$ cat src/rtl/systolic_skew_feeder.sv
// Input sequencer for the systolic array: skews A columns / B rows into diagonal wavefronts,
// flushes zeros until the grid drains, and generates PE clear/enable/done strobes.
module systolic_skew_feeder #(
  parameter int unsigned SIZE   = 4,
  parameter int unsigned I_BITS = 8,
  parameter int unsigned PE_LAT = 1
) (
  input  logic                     i_clock,
  input  logic                     i_reset,
  input  logic [$clog2(SIZE):0]    i_dim,
  input  logic                     i_valid,
  output logic                     o_ready,
  input  logic [SIZE*I_BITS-1:0]   i_a_full,
  input  logic [SIZE*I_BITS-1:0]   i_b_full,
  output logic [SIZE*I_BITS-1:0]   o_a_skew,
  output logic [SIZE*I_BITS-1:0]   o_b_skew,
  output logic                     o_pe_enable,
  output logic                     o_pe_clear,
  output logic                     o_busy,
  output logic                     o_done
);

  localparam int unsigned DW = $clog2(SIZE) + 1;
  localparam int unsigned FW = $clog2(2 * SIZE + PE_LAT) + 1;
  localparam int unsigned W  = SIZE * I_BITS;

  typedef enum logic [1:0] {StIdle, StLoad, StFlush, StDone} state_e;

  state_e          state_q;
  logic [DW-1:0]   n_q;
  logic [DW-1:0]   beat_q;
  logic [FW-1:0]   flush_q;
  logic            enable_q;
  logic            clear_q;
  logic            busy_q;
  logic            done_q;

  logic [DW-1:0]   dim_eff;
  logic [DW-1:0]   n_cur;
  logic [FW-1:0]   flush_last;
  logic            accept;
  logic            beat0;
  logic            shift;
  logic [W-1:0]    a_in;
  logic [W-1:0]    b_in;

  assign o_ready = ((state_q == StIdle) || (state_q == StLoad)) && !i_reset;
  assign accept  = i_valid && o_ready;
  assign beat0   = accept && (state_q == StIdle);
  assign shift   = accept || (state_q == StFlush);

  always_comb begin
    dim_eff = i_dim;
    if ((i_dim == '0) || (i_dim > DW'(SIZE))) begin
      dim_eff = DW'(SIZE);
    end
  end

  // The dimension applies to beat 0 itself, before it has been latched.
  assign n_cur = (state_q == StIdle) ? dim_eff : n_q;

  // Index of the last flush cycle: F - 1 = 2N - 3 + PE_LAT.
  assign flush_last = FW'({n_q, 1'b0}) + FW'(PE_LAT) - FW'(3);

  // Chain inputs: accepted operand lanes below N, zeros otherwise (flush or masked lane).
  always_comb begin
    a_in = '0;
    b_in = '0;
    for (int r = 0; r < int'(SIZE); r++) begin
      if (accept && (DW'(r) < n_cur)) begin
        a_in[r*I_BITS +: I_BITS] = i_a_full[r*I_BITS +: I_BITS];
        b_in[r*I_BITS +: I_BITS] = i_b_full[r*I_BITS +: I_BITS];
      end
    end
  end

  always_ff @(posedge i_clock) begin
    if (i_reset) begin
      state_q  <= StIdle;
      n_q      <= '0;
      beat_q   <= '0;
      flush_q  <= '0;
      enable_q <= 1'b0;
      clear_q  <= 1'b0;
      busy_q   <= 1'b0;
      done_q   <= 1'b0;
    end else begin
      enable_q <= shift;
      clear_q  <= beat0;
      done_q   <= 1'b0;
      unique case (state_q)
        StIdle: begin
          if (accept) begin
            n_q     <= dim_eff;
            beat_q  <= DW'(1);
            flush_q <= '0;
            busy_q  <= 1'b1;
            state_q <= (dim_eff == DW'(1)) ? StFlush : StLoad;
          end
        end
        StLoad: begin
          if (accept) begin
            if (beat_q == n_q - DW'(1)) begin
              state_q <= StFlush;
            end else if (beat_q != '1) begin
              beat_q <= beat_q + DW'(1);
            end
          end
        end
        StFlush: begin
          if (flush_q == flush_last) begin
            state_q <= StDone;
            done_q  <= 1'b1;
          end else if (flush_q != '1) begin
            flush_q <= flush_q + FW'(1);
          end
        end
        StDone: begin
          state_q <= StIdle;
          busy_q  <= 1'b0;
        end
        default: state_q <= StIdle;
      endcase
    end
  end

  assign o_pe_enable = enable_q;
  assign o_pe_clear  = clear_q;
  assign o_busy      = busy_q;
  assign o_done      = done_q;

  // Lane r is an (r+1)-deep shift chain; its last stage drives the output lane.
  for (genvar r = 0; r < int'(SIZE); r++) begin : g_lane
    logic [I_BITS-1:0] a_st [0:r];
    logic [I_BITS-1:0] b_st [0:r];

    always_ff @(posedge i_clock) begin
      if (i_reset) begin
        for (int j = 0; j <= r; j++) begin
          a_st[j] <= '0;
          b_st[j] <= '0;
        end
      end else if (shift) begin
        a_st[0] <= a_in[r*I_BITS +: I_BITS];
        b_st[0] <= b_in[r*I_BITS +: I_BITS];
        for (int j = 1; j <= r; j++) begin
          a_st[j] <= a_st[j-1];
          b_st[j] <= b_st[j-1];
        end
      end
    end

    assign o_a_skew[r*I_BITS +: I_BITS] = a_st[r];
    assign o_b_skew[r*I_BITS +: I_BITS] = b_st[r];
  end

endmodule
$ cat config.mk
export PLATFORM = ihp-sg13g2
export DESIGN_NAME = systolic_skew_feeder
export DESIGN_NICKNAME = d
export VERILOG_FILES = /design/src/rtl/systolic_skew_feeder.sv
export SDC_FILE = /design/constraint.sdc
export NUM_CORES = 1
export LEC_CHECK = 0
export ABC_AREA = 0
export BUFFER_PORTS_ARGS = -buffer_cell sg13g2_buf_2
export CAP_MARGIN = 10
export CORE_MARGIN = 18
export CORE_UTILIZATION = 35
export CTS_CLUSTER_DIAMETER = 120
export CTS_CLUSTER_SIZE = 6
export DETAILED_ROUTE_END_ITERATION = 16
export GPL_ROUTABILITY_DRIVEN = 0
export HOLD_SLACK_MARGIN = 0.1
export PLACE_DENSITY = 0.59
export SYNTH_ARGS = -nofsm -noshare
export SYNTH_HDL_FRONTEND = slang
export SYNTH_SLANG_ARGS = --single-unit
$ cat constraint.sdc
create_clock -name i_clock -period 1.3 [get_ports i_clock]
set_input_delay 0.26 -clock i_clock [delete_from_list [all_inputs] [get_ports i_clock]]
set_output_delay 0.26 -clock i_clock [all_outputs]
set_load 0.005 [all_outputs]
After elaboration in Yosys (flattened, before gate mapping)
Memories as Yosys holds them, arrays and structs flattened.
Index checks and enable logic that the tools add are counted.

operators by class
  add/subtract/negate cells = 5
  $lt $le $gt $ge = 5
  equal/unequal tests = 16
  multiplexer cells = 55
  bitwise logic cells = 19
  reduce and logical (&&, ||, !) cells = 24

operators by type and width
  kind                 number
  $mux 8               28
  $mux 3               6
  $or 1x1->1           18
  $reduce_or 8->1      2
  $mux 5               3
  $mux 2               5
  $pmux 5 s2           1
  $mux 1               9
  $ne 2x1->1 const B   4
  $ne 2x2->1 const B   4
  $pmux 2 s4           1
  $reduce_and 4->1     2
  $logic_and 1x1->1    7
  $lt 1x3->1 const A   2
  $lt 2x3->1 const A   2
  $pmux 3 s2           1
  $reduce_bool 2->1    3
  $add 4x1->5 const B  1
  $add 5x1->5 const B  1
  $eq 5x5->1           1
  $ne 5x5->1 const B   1
  $reduce_and 5->1     1
  $sub 5x2->5 const B  1
  $eq 2x2->1 const B   2
  other kinds (15)     18

storage, ports and cells
  register bits = 17
  memory bits (writable) = 160
  word-level logic and storage cells = 140
  memories kept = 8

memories
  name             words  bits a word  read ports  clocked after Yosys merged registers in  write ports  RTL line  source
  g_lane[3].a_st   4      8            4           0                                        4            134       logic [I_BITS-1:0] a_st [0:r];
  g_lane[3].b_st   4      8            4           0                                        4            135       logic [I_BITS-1:0] b_st [0:r];
  g_lane[2].a_st   3      8            3           0                                        3            134
  g_lane[2].b_st   3      8            3           0                                        3            135
  g_lane[1].a_st   2      8            2           0                                        2            134
  g_lane[1].b_st   2      8            2           0                                        2            135
  2 more memories  --     --           --          --                                       --           --

Logic depth before layout (Yosys ltp)
Gate-level depths: netlist (run 1).

  depth in word-level cells = 10
  gate-level depth with buffers = 9

Worst setup path after synthesis (run 1)
No wires, ideal clock.

  kind = input port to flip-flop
  start point = in i_reset
  end point = mem g_lane[2].a_st[1][0], in the netlist g_lane[2].a_st[0][8]
  library setup time = 0.116 ns
  arrival = 0.936 ns
  data required time = 1.184 ns
  path slack = 0.249 ns
  cell stages on the path = 7
  cells stage by stage = buf_1 -> nor3_2 -> buf_4 -> buf_8 -> buf_4 -> a22oi_1 -> inv_1

RTL lines
  what         RTL line  source
  from (decl)  9         input logic i_reset,
  to (decl)    134

Worst setup path in the final report (run 1)
  start point = reg state_q[1]
  end point = out o_ready

on the way
  longest elaborated chain between the ends = 3

RTL lines
  what                                                  RTL line  source
  from (decl)                                           29        state_e state_q;
  from (signal assigned)                                79        state_q <= StIdle;
  from (signal assigned)                                98        state_q <= (dim_eff == DW'(1)) ? StFlush : StLoad;
  from (signal assigned)                                104       state_q <= StFlush;
  $eq 2x1->1 / $logic_not 2->1 (equally long branches)  47        assign o_ready = ((state_q == StIdle) || (state_q == StLoad)) && !i_reset;
  $logic_or 1x1->1 (*)                                  47
  $logic_and 1x1->1 (*)                                 47
  to (decl)                                             12        output logic o_ready,

Every way passes the cells marked *; elsewhere a longest branch is shown, timed or not.

==> results of run 1 <==
-- worst reg2reg max path, stage by stage (launching register included) --
cell	delay (ps)
dfrbpq_1	280
nand2b_1	120
o21ai_1	50
a221oi_1	170
buf_4	180
buf_4	130
a22oi_1	70
inv_1	40
-- report_power, final --
| part | internal (mW) | switching, mW |
|---|---|---|
| Clock | 3.68 | 1.77 |
| Sequential | 7.63 | 0.0758 |
| Combinational | 0.371 | 0.371 |
-- flip-flops by register name, summed over array words and instances, names as in the netlist --
register	cells
n_q	3
o_pe_enable	1
o_done	1
beat_q	3
o_busy	1
state_q	2
g_lane.a_st	80
o_pe_clear	1
g_lane.b_st	80
flush_q	5
-- layout make-up --
class,count,area (um^2),share of cell area
tie cells,177,1280,0.0695
repair buffers,275,3090,0.167
flip-flops and latches,177,8670,0.469
multi-input cells,287,3010,0.163
clock buffers,49,1500,0.0813
clock inverters,15,81.6,0.00442
inverters,155,847,0.0458
-- timing repair --
action	in CTS	in global routing
endpoints found under the setup margin	0	66
hold buffers	64	0
gates resized for setup	0	1
endpoints found under the hold margin	64	0
setup buffers	0	2
-- metal layers --
| metal | track usage | up-vias | share of wire |
|---|---|---|---|
| Metal1 | - | 3125 | - |
| Metal2 | 0.150 | 2412 | 0.55 |
| Metal3 | 0.100 | 56 | 0.44 |
| Metal4 | 0.00119 | 0 | 0.014 |
| Metal5 | 0 | - | 0 |
-- stage by stage --
stage / setup slack [ps] / total power, mW / instance area [um^2] / std cells
finish: 131 / 13.9 / 18500 / 1135
global route: 24.7 / 14.4 / 18500 / 1135
CTS: 30.9 / 14.0 / 18500 / 1133
detailed placement: -40.8 / 8.39 / 15800 / 1005
global placement: -45.6 / 8.38 / 15800 / 1005
floorplan: 249 / 8.22 / 15100 / 875
-- kinds of logic (layout without fill, tap and decap cells) --
kind of cell | count (synthesis) | count (layout) | synth area share
flip-flops | 177 | 177 | 0.629
buffers and inverters | 234 | 494 | 0.152
other | 1 | 177 | 0.000527
XOR/XNOR | 9 | 9 | 0.00948
AND/OR/NAND/NOR | 83 | 83 | 0.0532
AO/OA/AOI/OAI | 195 | 195 | 0.155
-- final timing paths --
kind / cells after the start / slack (ps) / to
min: 3 / 120 / n_q[1]
max reg2reg: 7 / 150 / g_lane[2].b_st[0][6]
min reg2reg: 2 / 290 / g_lane[3].a_st[1][3]
max: 3 / 130 / o_ready
-- placed cells by master (no fill, tap or decap), drive strengths merged, types with 2 or more instances in the layout --
| cell type | instances |
|---|---|
| dlygate4sd3 | 64 |
| a22oi | 147 |
| xor2 | 3 |
| nor2b | 4 |
| and2 | 23 |
| nand2b | 2 |
| a221oi | 7 |
| nor2 | 23 |
| inv | 170 |
| nand3 | 4 |
| a21oi | 15 |
| a21o | 18 |
| nor4 | 2 |
| or2 | 2 |
| dfrbpq | 177 |
| nor3 | 6 |
| o21ai | 8 |
| xnor2 | 6 |
| nand2 | 14 |
| tiehi | 177 |
| buf | 260 |
==> metrics, run 1 <==
worst skew pair latency between 300 and 400 ps; Die Y around 230 um; startpoint types flip-flop; Max VDD drop between 10000 and 15000 uV; post-synthesis cell count approximately 700; Fillers ~2200; DR WL Metal3 10900 um; Main synth FF type dfrbpq_1; fin nets about 1200; Fin Setup TNS 0 ps; routed length on Metal4 363 um; most common cell in the synthesized netlist dfrbpq_1; Clock Sink Count around 180; Yosys reg bits 177; H-Tree Depth 5; unrepaired setup endpoints after global routing false; WHS ~120 ps; Cell Area, Synth 13800 um^2; Core Area a little under 40000 um^2; Worst Hold Class in -> reg; DR WL/cell 22.1 um; register area share after synthesis 0.629; critical path arrival 910 ps; total vias in the final route between 5000 and 6000; first-pass GRT wire length slightly below 40000 um; total track usage 0.0616; Clock transition at path regs 30 ps; Remaining DRCs 0; Max-cap violations 0; row cnt between 50 and 60; max-fanout violation count 1; violated checks max-fanout violations; Initial Utilization 0.355; Die Area around 55000 um^2; HP Start i_dim[1]; Die Span X about 230 um; setup violators final 0; largest net degree at the start of global routing 17; cts bufs inserted 49; Clock Root Buffer buf_8; Max FO, Critical Path 7; pwr dens roughly 750 nW/um^2; Yosys top cell by area dfrbpq_1; DRT Pass-1 Iters 4; I/O Buffers 138; Lkg Pwr approximately 1400 nW; outcome complete, but fails checks; layout cell share with drive strength beyond 1 0.203; critical path class reg -> out; Post-Route Utilization 0.476; CP max stage cell dfrbpq_2; Yosys cell types 33; Crit path largest cell delay roughly 220 ps; post-synthesis average cell area 19.7 um^2; worst path bufs/invs 2; Setup crit start state_q[1]; DP HPWL 18200 um; wl on Metal2 13800 um; Fmax ~0.86 GHz; delay-heaviest family, CP buffers and inverters; Synth top area share 0.629; post-layout minimum cycle time between 1000 and 1500 ps; n_diodes 0; leading post-synthesis cells by cell area dfrbpq_1, a22oi_1, inv_1; CTS tree done; Cell Chain, Critical Path nor2_2 -> buf_1 -> buf_2; Syn. warnings 1; vias in the first global route 6227; measured slew at the worst slew-check pin ~230 ps; antenna violations before repair 0; count of final max-slew check failures 0; Ports ~140; max_slew headroom 0.907; initial DRC count 171; Final Hold Fails 0; top post-synthesis cells by count dfrbpq_1, inv_1, a22oi_1; Worst Path Required roughly 1000 ps; critical path capture point type output pin; Layout area overhead 34.1%; Post-DRT Antenna Nets 0; Worst Skew between 7 and 8 ps; part of the cycle the worst path needs 0.899; FF-to-FF Start n_q[1]; vias per cell 4.93; CTS Buffer Depth 3; global route overflow 0; tap cells 0; final wirelength ~25000 um
Note: power is estimated with default switching activity, not from simulation.
==> run 2: changes to the inputs <==
--- a/config.mk
+++ b/config.mk
@@ -9,13 +9,13 @@
 export BUFFER_PORTS_ARGS = -buffer_cell sg13g2_buf_2
 export CAP_MARGIN = 10
 export CORE_MARGIN = 18
-export CORE_UTILIZATION = 35
+export CORE_UTILIZATION = 50
 export CTS_CLUSTER_DIAMETER = 120
 export CTS_CLUSTER_SIZE = 6
 export DETAILED_ROUTE_END_ITERATION = 16
 export GPL_ROUTABILITY_DRIVEN = 0
 export HOLD_SLACK_MARGIN = 0.1
-export PLACE_DENSITY = 0.59
+export PLACE_DENSITY = 0.78
 export SYNTH_ARGS = -nofsm -noshare
 export SYNTH_HDL_FRONTEND = slang
 export SYNTH_SLANG_ARGS = --single-unit
==> metrics, run 2 (synthesized netlist as in run 1, its figures left out) <==
Sequential Area 8670 um^2 (about the same); n_diodes 0 (unchanged); violated checks max-fanout violations; Die Y 202 um (-14%); final wirelength 25600 um (+2.1%); fin nets 1189 (-0.25%); Placed Cells 1002 (-0.30%); largest net degree at the start of global routing 17 (unchanged); unrepaired setup endpoints after global routing false; startpoint types primary input; multi-input combinational cell area 3010 um^2 (unchanged); CP max stage cell dlygate4sd3_1; WHS 136 ps (+13.4 ps); Clock Sink Count 177 (unchanged); Clock transition at path regs 30 ps (about the same); I/O Buffers 138 (unchanged); Max-cap violations 0 (unchanged); critical path arrival 1490 ps (+580 ps); row cnt 43 (-17%); delay-heaviest family, CP buffers and inverters; critical path class in -> reg; Clock Root Buffer buf_8; setup ws final 54.6 ps (-76.3 ps); wl on Metal2 14600 um (+6.2%); Fillers 1192 (-47%); first-pass GRT wire length 39600 um (-0.51%); outcome complete, but fails checks; CTS tree done; Initial Utilization 0.512 (+0.157); Die Span X 202 um (-14%); max_slew headroom 0.901 (-0.00672); biggest regs g_lane.a_st: 80 flops, g_lane.b_st: 80 flops, flush_q: 5 flops; Cell Chain, Critical Path dlygate4sd3_1 -> buf_2 -> xnor2_1 -> nor2_1 -> a221oi_1 -> buf_8 -> buf_4 -> a22oi_1 -> inv_1; Lkg Pwr 675 nW (-52%); post-layout minimum cycle time 1250 ps (+76.3 ps); most frequent cells in the layout tiehi, dfrbpq_1, inv_1; total track usage 0.0833 (+0.0217); Max VDD drop 8480 uV (-39%); FF-to-FF End g_lane[0].b_st[0][6]; WP depth 9 (+6); DP Worst Slack -21.0 ps (+19.9 ps); Worst Skew 7.90 ps (+0.541 ps); tap cells 0 (unchanged); total vias in the final route 5805 (+3.8%); critical path capture point type flip-flop; Fin Setup TNS 0 ps (unchanged); Layout area overhead 34.1% (about the same); reg2reg setup slack 60 ps (-90 ps); DR WL Metal3 10000 um (-8.5%); Fmax 0.803 GHz (-6.1%); R2R depth 8 (+1); max-fanout violation count 1 (unchanged); CP endpoint g_lane[2].b_st[0][0]; Core Area 26900 um^2 (-31%); Die Area 40800 um^2 (-26%); pwr dens 751 nW/um^2 (-0.19%); cts bufs inserted 49 (unchanged); measured slew at the worst slew-check pin 249 ps (+16.9 ps); worst skew pair latency 370 ps (about the same); Worst Hold Class in -> reg; vias in the first global route 6023 (-3.3%); count of final max-slew check failures 0 (unchanged); Setup crit start i_dim[1]; DR WL/cell 22.6 um (+2.3%); Post-Route Utilization 0.687 (+0.211); part of the cycle the worst path needs 0.958 (+0.0587); commonest non-fill, non-tap cell in the layout tiehi; Worst Path Required 1550 ps (+510 ps); DP HPWL 17800 um (-2.0%); Final Hold Fails 0 (unchanged); Post-DRT Antenna Nets 0 (unchanged); antenna violations before repair 0 (unchanged); Remaining DRCs 0 (unchanged); worst path bufs/invs 5 (+3); Crit path largest cell delay 350 ps (+130 ps); layout cell share with drive strength beyond 1 0.208 (+0.00495); final cell count without fillers 1132 (-0.26%); routed length on Metal4 942 um (+160%); setup violators final 0 (unchanged); Ports 139 (unchanged); FF-to-FF Start state_q[1]; global route overflow 0 (unchanged); H-Tree Depth 5 (unchanged); initial DRC count 335 (+96%); DRT Pass-1 Iters 4 (unchanged); Max FO, Critical Path 8 (+1); vias per cell 5.13 (+4.1%); CTS Buffer Depth 3 (unchanged)
[run 2: worst min path at each step]
stage / slack [ps] / cells after the start / startpoint / end
floorplan: 280 / 2 / g_lane[3].a_st[0][0] / g_lane[3].a_st[1][0]
global placement: 280 / 2 / g_lane[2].a_st[0][2] / g_lane[2].a_st[0][10]
detailed placement: 290 / 2 / g_lane[2].b_st[0][14] / g_lane[2].b_st[0][22]
CTS: 110 / 3 / i_b_full[16] / g_lane[2].b_st[0][0]
global route: 120 / 4 / i_dim[2] / n_q[1]
finish: 140 / 3 / i_b_full[16] / g_lane[2].b_st[0][0]
[run 2: area by class of cell]
cell class                      count  area share
Clock buffer                       49      0.0814
Clock inverter                     15     0.00442
Inverter                          155      0.0458
Multi-Input combinational cell    287       0.163
Sequential cell                   177       0.469
Tie cell                          177      0.0695
Timing Repair Buffer              272       0.167
[run 2: worst min-delay path, stage by stage]
cell     delay [ps]
buf_2            50
a22oi_1          80
inv_1            50
[run 2: metal layers]
metal,GRT usage,part of all wire
Metal2,0.223,0.57
Metal3,0.119,0.39
Metal4,0.00390,0.037
Metal5,0,0
[run 2: power by group]
part           total [mW]  internal [mW]  switching [mW]
Combinational       0.756          0.372           0.385
Sequential           7.71           7.64          0.0792
Clock                5.41           3.68            1.73
Total                13.9           11.7            2.19
[run 2: timing repair]
action / 4_1_cts / 5_1_grt
endpoints found under the setup margin: 0 / 72
setup buffers: 0 / 1
endpoints found under the hold margin: 65 / 0
resized for setup: 0 / 9
hold buffers: 65 / 0
[run 2: through the flow]
step | area [um^2] | power, mW
after detailed placement | 15800 | 8.38
after global routing | 18500 | 14.3
after CTS | 18500 | 13.9
after floorplan | 15100 | 8.22
after global placement | 15800 | 8.36
final | 18500 | 13.9
==> run 3: changes to the inputs <==
--- a/config.mk
+++ b/config.mk
@@ -9,13 +9,14 @@
 export BUFFER_PORTS_ARGS = -buffer_cell sg13g2_buf_2
 export CAP_MARGIN = 10
 export CORE_MARGIN = 18
-export CORE_UTILIZATION = 50
+export CORE_UTILIZATION = 56
 export CTS_CLUSTER_DIAMETER = 120
 export CTS_CLUSTER_SIZE = 6
 export DETAILED_ROUTE_END_ITERATION = 16
 export GPL_ROUTABILITY_DRIVEN = 0
 export HOLD_SLACK_MARGIN = 0.1
-export PLACE_DENSITY = 0.78
+export PLACE_DENSITY = 0.86
+export RECOVER_POWER = 25
 export SYNTH_ARGS = -nofsm -noshare
 export SYNTH_HDL_FRONTEND = slang
 export SYNTH_SLANG_ARGS = --single-unit
==> metrics, run 3 (synthesized netlist as in run 1, its figures left out) <==
Max VDD drop 6580 uV (-22%); biggest regs g_lane.a_st: 80 flops, g_lane.b_st: 80 flops, flush_q: 5 flops; Fin Setup TNS 0 ps (unchanged); measured slew at the worst slew-check pin 244 ps (-4.99 ps); WHS 127 ps (-9.57 ps); row cnt 41 (-4.7%); part of the cycle the worst path needs 0.935 (-0.0233); Fillers 944 (-21%); commonest non-fill, non-tap cell in the layout tiehi; Lkg Pwr 508 nW (-25%); DP Area 16000 um^2 (+1.4%); critical path arrival 1460 ps (-30 ps); first-pass GRT wire length 41700 um (+5.5%); DRT Pass-1 Iters 4 (unchanged); antenna violations before repair 0 (unchanged); Max FO, Critical Path 8 (unchanged); Placed Cells 1012 (+1.0%); Initial Utilization 0.568 (+0.0563); startpoint types flip-flop; final wirelength 27000 um (+5.6%); final cell count without fillers 1142 (+0.88%); Cell Chain, Critical Path nor2b_2 -> nor3_2 -> buf_4 -> buf_16 -> buf_2 -> buf_8 -> a22oi_1 -> inv_1; unrepaired setup endpoints after global routing true; Fmax 0.823 GHz (+2.5%); max_slew headroom 0.902 (+0.00199); count of final max-slew check failures 0 (unchanged); tap cells 0 (unchanged); layout cell share with drive strength beyond 1 0.161 (-0.0465); Core Area 24300 um^2 (-9.9%); Worst Path Required 1540 ps (about the same); Worst Skew 8.78 ps (+0.886 ps); Worst Hold Class in -> reg; vias per cell 5.23 (+1.9%); setup ws final 84.9 ps (+30.3 ps); CTS tree done; Crit path largest cell delay 220 ps (-130 ps); pwr dens 750 nW/um^2 (-0.12%); largest net degree at the start of global routing 17 (unchanged); Clock Sink Count 177 (unchanged); violated checks max-fanout violations; outcome complete, but fails checks; setup violators final 0 (unchanged); Clock transition at path regs 30 ps (about the same); total track usage 0.0974 (+0.0142); max-fanout violation count 1 (unchanged); total vias in the final route 5970 (+2.8%); DP HPWL 18200 um (+2.1%); fin nets 1199 (+0.84%); Max-cap violations 0 (unchanged); Die Y 193 um (-4.5%); most frequent cells in the layout tiehi, dfrbpq_1, inv_1; initial DRC count 341 (+1.8%); Die Span X 193 um (-4.5%); Clock Root Buffer buf_8; Remaining DRCs 0 (unchanged); global route overflow 0 (unchanged); cts bufs inserted 49 (unchanged); Ports 139 (unchanged); CTS Buffer Depth 3 (unchanged); critical path class reg -> reg; n_diodes 0 (unchanged); DR WL/cell 23.6 um (+4.7%); H-Tree Depth 5 (unchanged); I/O Buffers 138 (unchanged); post-layout minimum cycle time 1220 ps (-30.3 ps); worst skew pair latency 370 ps (about the same); vias in the first global route 6166 (+2.4%); design area 18600 um^2 (+0.61%); Die Area 37200 um^2 (-8.8%); critical path capture point type flip-flop; CP max stage cell dfrbpq_2; Final Hold Fails 0 (unchanged); DP Worst Slack -198 ps (-177 ps); Layout area overhead 34.9%; Post-DRT Antenna Nets 0 (unchanged)
-- run 3: cell type report --
class	instances	area, um^2	area share
Clock buffer	49	1500	0.0809
Clock inverter	15	81.6	0.00439
Inverter	155	846	0.0455
Multi-Input combinational cell	287	3010	0.162
Sequential cell	177	8670	0.466
Tie cell	177	1280	0.0691
Timing Repair Buffer	282	3200	0.172
-- run 3: timing repair --
action / in CTS / in global routing
setup buffers: 2 / 0
gates cloned: 0 / 0
hold buffers: 65 / 0
setup endpoints to repair: 52 / 31
resized for setup: 2 / 6
pin swaps: 1 / 1
hold endpoints to repair: 66 / 0
-- run 3: power by group --
group          switching (mW)  internal [mW]  total (mW)
Combinational           0.401          0.393       0.795
Sequential             0.0823           7.64        7.72
Clock                    1.75           3.68        5.43
-- run 3: metrics by stage --
stage / util / power [mW]
after floorplan: - / 8.22
after global placement: 0.660 / 8.39
after detailed placement: 0.661 / 8.42
after CTS: 0.771 / 14.0
after global routing: 0.767 / 14.3
final: 0.767 / 13.9
-- run 3: final timing paths --
path | end | start | cells past startpoint | slack [ps]
worst min register to register | g_lane[1].a_st[0][11] | g_lane[1].a_st[0][3] | 2 | 290
worst max-delay path | g_lane[0].a_st[0][0] | state_q[1] | 8 | 80
worst max register to register | g_lane[0].a_st[0][0] | state_q[1] | 8 | 80
worst min-delay path | n_q[1] | i_dim[1] | 3 | 130
-- run 3: critical path, delay by kind of cell (launching register included) --
family | cells | cell delay [ps]
AND/OR/NAND/NOR | 2 | 270
AO/OA/AOI/OAI | 1 | 90
flip-flops | 1 | 220
buffers and inverters | 5 | 530
-- run 3: metal layers --
metal	vias to the layer above	wire length, um	GRT usage
Metal5	-	2	0
Metal4	2	1130	0.00276
Metal3	150	10300	0.133
Metal2	2675	15600	0.269
Metal1	3143	-	-
